<file path="src/rtl/sc_timing_monitor.sv">
// Self-composition timing monitor: timestamps each RSA copy's finish and flags
// timing divergence (leak), wrong decryptions (data_err) and hangs (timeout).
module sc_timing_monitor #(
    parameter int NCOPY   = 2,
    parameter int MW      = 16,
    parameter int CW      = 16,
    parameter int TIMEOUT = 1000
) (
    input  logic                  clk,
    input  logic                  rst_n,
    input  logic                  start,
    input  logic                  assume_ok,
    input  logic [NCOPY-1:0]      finish,
    input  logic [NCOPY*MW-1:0]   m_out,
    input  logic [MW-1:0]         m_ref,
    output logic                  busy,
    output logic                  done,
    output logic                  leak,
    output logic                  data_err,
    output logic                  timeout,
    output logic                  rejected,
    output logic [NCOPY-1:0]      fin_mask,
    output logic [NCOPY-1:0]      err_mask,
    output logic [CW-1:0]         first_cyc,
    output logic [CW-1:0]         skew
);

    typedef enum logic [1:0] {IDLE, RUN, DONE} state_t;

    state_t           state, state_d;
    logic [CW-1:0]    cnt, cnt_d;
    logic [NCOPY-1:0] fin_mask_d, err_mask_d;
    logic [CW-1:0]    first_cyc_d, skew_d;
    logic             leak_d, data_err_d, timeout_d, rejected_d;

    logic [NCOPY-1:0] ev, mismatch, fin_next;

    // Finish events exist only in RUN; a copy's level after its event is ignored.
    always_comb begin
        mismatch = '0;
        for (int i = 0; i < NCOPY; i++) begin
            mismatch[i] = (m_out[i*MW +: MW] != m_ref);
        end
        ev       = (state == RUN) ? (finish & ~fin_mask) : '0;
        fin_next = fin_mask | ev;
    end

    // NOTE: every next-state signal gets a default first, so no path leaves it
    // unassigned and no latch is inferred.
    always_comb begin
        state_d     = state;
        cnt_d       = cnt;
        fin_mask_d  = fin_mask;
        err_mask_d  = err_mask;
        first_cyc_d = first_cyc;
        skew_d      = skew;
        leak_d      = leak;
        data_err_d  = data_err;
        timeout_d   = timeout;
        rejected_d  = 1'b0;

        unique case (state)
            IDLE, DONE: begin
                if (start && assume_ok) begin
                    state_d     = RUN;
                    cnt_d       = '0;
                    fin_mask_d  = '0;
                    err_mask_d  = '0;
                    first_cyc_d = '0;
                    skew_d      = '0;
                    leak_d      = 1'b0;
                    data_err_d  = 1'b0;
                    timeout_d   = 1'b0;
                end else if (start) begin
                    rejected_d = 1'b1;
                end
            end
            RUN: begin
                cnt_d      = cnt + CW'(1);
                fin_mask_d = fin_next;
                err_mask_d = err_mask | (ev & mismatch);
                if (|(ev & mismatch)) begin
                    data_err_d = 1'b1;
                end
                // An empty fin_mask means these are the run's first finish events.
                if (|ev) begin
                    if (fin_mask == '0) begin
                        first_cyc_d = cnt;
                    end else if (cnt != first_cyc) begin
                        leak_d = 1'b1;
                        skew_d = cnt - first_cyc;
                    end
                end
                if (&fin_next) begin
                    state_d = DONE;
                end else if (cnt == CW'(TIMEOUT - 1)) begin
                    state_d   = DONE;
                    timeout_d = 1'b1;
                    if (|fin_next) begin
                        leak_d = 1'b1;
                    end
                end
            end
            default: state_d = IDLE;
        endcase
    end

    always_ff @(posedge clk or negedge rst_n) begin
        if (!rst_n) begin
            state <= IDLE;
        end else begin
            state <= state_d;
        end
    end

    // NOTE: sequential state uses non-blocking assignments so every register
    // samples the pre-edge values regardless of statement order.
    always_ff @(posedge clk or negedge rst_n) begin
        if (!rst_n) begin
            cnt       <= '0;
            fin_mask  <= '0;
            err_mask  <= '0;
            first_cyc <= '0;
            skew      <= '0;
            leak      <= 1'b0;
            data_err  <= 1'b0;
            timeout   <= 1'b0;
            rejected  <= 1'b0;
        end else begin
            cnt       <= cnt_d;
            fin_mask  <= fin_mask_d;
            err_mask  <= err_mask_d;
            first_cyc <= first_cyc_d;
            skew      <= skew_d;
            leak      <= leak_d;
            data_err  <= data_err_d;
            timeout   <= timeout_d;
            rejected  <= rejected_d;
        end
    end

    assign busy = (state == RUN);
    assign done = (state == DONE);

endmodule

</file>
<file path="config.mk">
export PLATFORM = asap7
export DESIGN_NAME = sc_timing_monitor
export DESIGN_NICKNAME = d
export VERILOG_FILES = /design/src/rtl/sc_timing_monitor.sv
export SDC_FILE = /design/constraint.sdc
export NUM_CORES = 1
export LEC_CHECK = 0
export BUFFER_PORTS_ARGS = -buffer_cell BUFx2_ASAP7_75t_R
export CORE_ASPECT_RATIO = 1.5
export CORE_MARGIN = 2
export CORE_UTILIZATION = 45
export CORNER = TC
export CTS_BUF_LIST = BUFx4_ASAP7_75t_R
export CTS_CLUSTER_SIZE = 20
export DETAILED_ROUTE_END_ITERATION = 10
export HOLD_SLACK_MARGIN = 10.0
export PLACE_DENSITY = 0.71
export SETUP_SLACK_MARGIN = 40.0
export SLEW_MARGIN = 20
export SYNTH_ARGS = -nofsm -noshare
export SYNTH_HDL_FRONTEND = slang
export SYNTH_SLANG_ARGS = --single-unit
</file>
<file path="constraint.sdc">
# times in ps, capacitances in fF
create_clock -name clk -period 1043 [get_ports clk]
set_clock_uncertainty 20 [all_clocks]
set_input_delay 208.6 -clock clk [delete_from_list [all_inputs] [get_ports clk]]
set_output_delay 208.6 -clock clk [all_outputs]
set_load 2 [all_outputs]
</file>
Word-level counts from Yosys, hierarchy flattened. Index checks and enable logic that the tools add are counted.

Bitwise operators: 5. Add/subtract/negate cells: 2. Multiplexer cells: 33. Reduce and logical (&&, ||, !) cells: 15. Equal/unequal tests: 15.

Operators with widths (number): 2-to-1 mux 16 bit (6); one-hot mux 16 bit (2 select lines) (3); != test 16 bit (3); adder 16 x 1 -> 16 bit, second input constant (1); == test 16 x 10 -> 1 bit, second input constant (1); subtractor 16 bit (1); 2-to-1 mux 1 bit (13); one-hot mux 2 bit (2 select lines) (3); 2-to-1 mux 2 bit (5); != test 2 x 1 -> 1 bit, second input constant (5); AND reduction 4 bit (2); OR reduction 2 bit (4); != test 2 bit, second input constant (3); one-hot mux 1 bit (2 select lines) (3); AND reduction 2 bit (3); AND reduction 5 bit (1); AND 2 bit (2); logical NOT 2 bit (2); bitwise OR 2 bit (2); != test 3 x 1 -> 1 bit, second input constant (1); AND reduction 3 bit (1); == test 2 x 1 -> 1 bit, second input constant (1); == test 2 bit, second input constant (1); NOT 2 bit (1); 2 further kinds (2).

Register bits after elaboration: 58. Output and inout bits: 42. Bits of input ports: 54.

Longest topological paths before layout. Gate-level depths: netlist of run 1.

Depth in word-level cells: 9. Gate-level depth with buffers: 9. Depth with buffers taken out: 9.

Worst setup path before layout of run 1. OpenSTA, ideal clock, no wires.

Path kind: register to output. Start: reg state[0]. End: out busy. Data required time: 814.4 ps. Cell stages (with the launch flop): 6. Setup slack: 612.6 ps. Arrival: 201.8 ps. Cells stage by stage: DFFASRHQNx1 BUFx2 INVx1 NAND2x1 INVx1 BUFx2.

Word-level cells in the longest chain between the ends: 1.

RTL lines: start, declared (RTL line 30) `state_t state, state_d;`; start signal, assigned (RTL line 112) `state <= state_d;`; == test 2 x 1 -> 1 bit (RTL line 142) `assign busy = (state == RUN);`; end, declared (RTL line 16) `output logic busy,`.

Every way passes these cells.

Final worst setup path of run 1. Ends and elaborated chain as after synthesis.

==> impl_metrics.env, run 1 <==
export IMPL_peakVddDrop_mv=0.9989
export IMPL_slew_limit_headroom=0.3466
export IMPL_synth_area_leaders="DFFASRHQNx1 35%, XOR2x2 10%, XNOR2x2 6.2%"
export IMPL_die_h_um=18.41
export IMPL_drt_iter0_markers=123
export IMPL_cts_sinks=58
export IMPL_cts_tree="built"
export IMPL_cts_buffer_depth=2
export IMPL_syn_inst=461
export IMPL_synthAdderAreaFrac=0.009595
export IMPL_wl_m4_um=182
export IMPL_cp_arrival_ps=310
export IMPL_htree_levels=3
export IMPL_grt_pass1_wl_um=2322
export IMPL_critical_path_class="reg -> out"
export IMPL_timing_hold_worst_class="reg -> reg"
export IMPL_postCtsSetupBuffers=0
export IMPL_synth_top_area_cell="DFFASRHQNx1"
export IMPL_drcViolationCount=0
export IMPL_synth_comb_area_leader="compound AO/OA/AOI/OAI gates"
export IMPL_avgSynthCellArea_um2=0.1351
export IMPL_yosysTopAreaCellShare=0.3529
export IMPL_drtAntennaViolNets=0
export IMPL_clk_pin_slew_ps=21
export IMPL_cp_required_ps=814
export IMPL_die_area_um2=250.5
export IMPL_crit_top_cell="INVx1"
export IMPL_synth_warnings=1
export IMPL_row_count=52
export IMPL_path_max_fanout=13
export IMPL_grtUsageTotal=0.07179
export IMPL_synthSimpleGateAreaFrac=0.1931
export IMPL_wl_per_cell_um=2.073
export IMPL_ys_flop_type="DFFASRHQNx1"
export IMPL_drt_first_pass_iters=4
export IMPL_place_gp_congestion=0.6074
export IMPL_dp_hpwl_um=1211
export IMPL_io_pins=96
export IMPL_yosys_cell_count_top_type="INVx1"
export IMPL_cts_hold_buf=0
export IMPL_synth_common_cells="69 x INVx1, 58 x DFFASRHQNx1, 39 x XOR2x2"
export IMPL_max_stage_delay_ps=85
export IMPL_slowest_stage="DFFASRHQNx1"
export IMPL_worstSetupStartpointType="flip-flop"
export IMPL_status="finished clean"
export IMPL_num_vias=4685
export IMPL_report_final_slew_viol_count=0
export IMPL_wl_um=1476
export IMPL_root_buffer="BUFx4"
export IMPL_area_delta_synth_final_pct=19.61
export IMPL_die_w_um=13.61
export IMPL_routedLengthm2_um=468
export IMPL_grt_max_degree=59
export IMPL_diodes=0
export IMPL_tightest_slew_ps=209.1
export IMPL_seq_area_frac_synth=0.3529
export IMPL_synth_compound_area_frac=0.2081
export IMPL_path_cells="INVx1, NAND2x1, INVx1, BUFx2"
export IMPL_tns_ps=0
export IMPL_synth_seq_cells=58
export IMPL_ctsResizeCount=0
export IMPL_maxCapViolCount=0
export IMPL_synth_xor_area_share=0.1622
export IMPL_worstSetupEndpointType="primary output"
export IMPL_max_freq_mhz=1856
export IMPL_ys_async_sr_fraction=1.000
export IMPL_start_util=0.4669
export IMPL_hold_viol_final=0
export IMPL_io_buffers=95
export IMPL_setup_violations=0
export IMPL_clk_latency_ps=62
export IMPL_netlist_area_um2=62.30
export IMPL_coreArea_um2=133.4
export IMPL_drive_gt1_frac=0.3914
export IMPL_leakage_uw=0.06177
export IMPL_place_ws_ps=549.8
export IMPL_cts_buffers=9
export IMPL_m3WireLength_um=784
export IMPL_fin_crit_sh=0.5165
export IMPL_grt_overflow_total=0
export IMPL_period_needed_ps=538.7
export IMPL_p_per_area_mw_per_mm2=2957
export IMPL_r2r_setup_slack_ps=535
export IMPL_grt_pass1_vias=4586
export IMPL_vias_per_cell=6.580
export IMPL_yosysUniqueCellTypes=37
export IMPL_grt_setup_unrepaired="false"
export IMPL_nets=660
export IMPL_fin_ws_ps=504.3
cell usage in the layout, fill, tap and decap left out, types with 6 or more instances in the layout:
master | netlist | layout
BUFx2 | 17 | 94
INVx1 | 69 | 69
DFFASRHQNx1 | 58 | 58
TIEHIx1 | 1 | 58
XOR2x2 | 39 | 39
AO21x1 | 37 | 37
AND3x1 | 35 | 35
XNOR2x2 | 24 | 24
OA21x2 | 22 | 22
AND2x2 | 19 | 19
NAND2x1 | 18 | 18
OAI21x1 | 17 | 17
OR4x1 | 14 | 14
OR3x1 | 11 | 11
AO22x1 | 10 | 10
NOR2x1 | 9 | 9
BUFx4 | 0 | 9
OR2x2 | 8 | 8
OAI22x1 | 7 | 7
OR5x1 | 6 | 6
AND4x1 | 6 | 6
AO32x1 | 6 | 6
through the flow:
step	cells	total power [uW]	hold slack, ps	util	cell area, um^2
floorplan	518	160.6	34.72	-	64.79
global placement	698	180.0	37.13	0.5492	73.28
detailed placement	698	180.9	37.14	0.5492	73.28
CTS	712	221.0	36.66	0.5583	74.50
global route	712	228.4	38.06	0.5585	74.52
finish	712	220.3	36.68	0.5585	74.52
critical path: cells and delay by family, from the launching register on:
family	cells	cell delay (ps)
buffers and inverters	3	92
DFF	1	85
and+or+nand+nor	1	67
cell families (layout without fill, tap and decap cells):
logic type | count (synthesis) | count (layout)
other | 1 | 58
AO/OA/AOI/OAI | 116 | 116
flip-flops | 58 | 58
XOR/XNOR | 63 | 63
AND/OR/NAND/NOR | 130 | 130
buffers and inverters | 89 | 179
adder cells (fa/ha/maj) | 4 | 4
per-layer routing:
layer | part of all wire | vias up | GRT usage
M2 | 0.32 | 2524 | 0.1291
M3 | 0.53 | 297 | 0.1583
M6 | 0 | 0 | 0
M7 | 0 | - | 0
M5 | 0.027 | 2 | 0.01932
M4 | 0.12 | 59 | 0.04112
M1 | - | 1803 | -
registers in the layout, summed over array words and instances, names as in the netlist, 2 cells and up:
name	count
cnt	16
first_cyc	16
skew	16
err_mask	2
fin_mask	2
state	2
layout make-up:
| class | count | area, um^2 |
|---|---|---|
| Sequential cell | 58 | 21.99 |
| Tap cell | 104 | 3.033 |
| Timing Repair Buffer | 96 | 7.028 |
| Multi-Input combinational cell | 313 | 35.69 |
| Inverter | 69 | 3.018 |
| Clock inverter | 5 | 0.3062 |
| Fill cell | 742 | 58.92 |
| Clock buffer | 9 | 0.9185 |
| Tie cell | 58 | 2.537 |
power breakdown:
group	switching [uW]	internal (uW)
clock network	24.4	16.8
logic	58.6	56.2
registers	10.5	53.8
total	93.5	127
final timing paths:
kind	start	to	cells past startpoint
setup / recovery	state[0]	busy	4
hold / removal	skew[7]	skew[7]	1
setup reg to reg	state[0]	skew[5]	8
hold reg to reg	skew[7]	skew[7]	1
max in group asynchronous	rst_n	first_cyc[7]	1
min in group asynchronous	rst_n	err_mask[1]	1
(Power assumes the default switching activity.)
==> inputs of run 2 (changes only) <==
- clock period: 1043 -> 503 ps (I/O delays scaled with it)
==> run 2 against run 1 <==
Against the previous run: critical path depth grew 3; register-to-register slack got worse by 450 ps; final cell count rose by 0.70%; non-clock buffer count rose by 4; hold slack lost 0.32 ps; count of clock-buffer cells in the layout rose by 1; combinational power is 110% higher; critical path type is now reg -> reg.
==> impl_metrics.env, run 2 (same netlist as run 1, synthesis figures left out) <==
export IMPL_final_common_cell="BUFx2"
export IMPL_io_buffers=95
export IMPL_regArea_um2=21.99
export IMPL_largest_registers="cnt (16), first_cyc (16), skew (16)"
export IMPL_max_stage_delay_ps=94
export IMPL_dp_cells=702
export IMPL_die_area_um2=250.5
export IMPL_p_per_area_mw_per_mm2=6160
export IMPL_worstSetupEndpointType="flip-flop"
export IMPL_postCtsSetupBuffers=0
export IMPL_start_util=0.4669
export IMPL_place_area_um2=73.63
export IMPL_tightest_slew_ps=164.5
export IMPL_startpoint="cnt[1]"
export IMPL_swShare=0.4196
export IMPL_num_vias=4733
export IMPL_timing_hold_worst_class="reg -> reg"
export IMPL_slew_limit_headroom=0.4861
export IMPL_grt_overflow_total=0
export IMPL_path_max_fanout=9
export IMPL_grt_pass1_vias=4605
export IMPL_diodes=0
export IMPL_clk_pin_slew_ps=20
export IMPL_root_buffer="BUFx4"
export IMPL_cp_arrival_ps=440
export IMPL_worstSetupStartpointType="flip-flop"
export IMPL_p_int_uw=268.0
export IMPL_setup_violations=0
export IMPL_io_pins=96
export IMPL_row_count=52
export IMPL_instances_no_fill=717
export IMPL_max_freq_mhz=2414
export IMPL_grt_pass1_wl_um=2343
export IMPL_seqPwrFrac=0.288
export IMPL_maxCapViolCount=0
export IMPL_critical_path_class="reg -> reg"
export IMPL_grtUsageTotal=0.07286
export IMPL_area_delta_synth_final_pct=20.34
export IMPL_path_cells="OR4x1, OR4x1, OR4x1, OR3x1, INVx1, AND4x1, OR3x2"
export IMPL_fillCellCount=746
export IMPL_die_w_um=13.61
export IMPL_drt_iter0_markers=119
export IMPL_cts_tree="built"
export IMPL_ctsResizeCount=0
export IMPL_coreArea_um2=133.4
export IMPL_drtAntennaViolNets=0
export IMPL_leakage_uw=0.06248
export IMPL_r2r_start="cnt[1]"
export IMPL_tns_ps=0
export IMPL_wl_um=1493
export IMPL_dp_hpwl_um=1245
export IMPL_cp_required_ps=529
export IMPL_layout_cells_most_common_list="95 x BUFx2, 69 x INVx1, 58 x DFFASRHQNx1, 58 x TIEHIx1, 39 x XOR2x2"
export IMPL_crit_top_cell="OR4x1"
export IMPL_fin_crit_sh=0.8234
export IMPL_peakVddDrop_mv=2.162
export IMPL_wl_per_cell_um=2.082
export IMPL_hold_viol_final=0
export IMPL_power_total_uw=461.8
export IMPL_die_h_um=18.41
export IMPL_grt_setup_unrepaired="false"
export IMPL_r2r_setup_slack_ps=89
export IMPL_period_needed_ps=414.2
export IMPL_cts_buffer_depth=2
export IMPL_status="finished clean"
export IMPL_vias_per_cell=6.601
export IMPL_multi_input_area_um2=35.69
export IMPL_slowest_stage="DFFASRHQNx1"
export IMPL_final_area_um2=74.97
export IMPL_clk_latency_ps=62
export IMPL_p_switching_uw=193.7
export IMPL_drcViolationCount=0
export IMPL_cts_sinks=58
export IMPL_place_gp_congestion=0.5971
export IMPL_nets=664
export IMPL_htree_levels=3
export IMPL_comb_power_share=0.521
export IMPL_final_util=0.5618
export IMPL_drt_first_pass_iters=4
export IMPL_cts_hold_buf=0
export IMPL_grt_max_degree=35
export IMPL_power_share_clock=0.191
export IMPL_cts_buffers=9
export IMPL_report_final_slew_viol_count=0
export IMPL_hp_start="skew[6]"
export IMPL_drive_gt1_frac=0.3964
-- run 2: cell types whose count changed in the layout (fill, tap and decap cells not counted), sizes merged --
cell  previous run  this run
BUF            105       110
-- run 2: layer usage --
layer	up-vias	track usage	routed length [um]
M4	44	0.04112	181
M3	318	0.1579	786
M7	-	0	0
M2	2559	0.1350	482
M6	0	0	0
M1	1812	-	-
M5	0	0.01979	42
-- run 2: final timing paths --
check,to,cells after the start
setup / recovery,cnt[15],7
hold / removal,skew[6],1
setup reg to reg,cnt[15],7
hold reg to reg,skew[6],1
max in group asynchronous,cnt[3],2
min in group asynchronous,err_mask[1],1
-- run 2: per-stage QoR --
step,hold slack (ps),setup slack (ps)
after floorplan,34.72,119.9
after global routing,34.77,83.14
after CTS,36.35,92.44
final,36.36,88.82
after detailed placement,37.41,97.99
after global placement,36.82,102.2
-- run 2: layout make-up --
class	instances	area share
flip-flops and latches	58	0.2933
repair buffers	100	0.09821
clock inverters	5	0.004278
inverters	69	0.04026
multi-input cells	313	0.4761
tie cells	58	0.03384
well taps	104	0.04045
clock buffers	10	0.01361
-- run 2: critical path: cells and delay by family (launching register included) --
family / cells / cell delay (ps)
buf+inv: 1 / 16
flops: 1 / 94
simple gates: 6 / 266
-- run 2: power by group through the flow --
| stage | clock [uW] | combinational [uW] | sequential, uW |
|---|---|---|---|
| after floorplan | 0 | 206 | 127 |
| after global placement | 0 | 240 | 135 |
| after detailed placement | 0 | 242 | 136 |
| after CTS | 89.7 | 242 | 133 |
| after global routing | 93.8 | 252 | 135 |
| final | 88.2 | 240 | 133 |
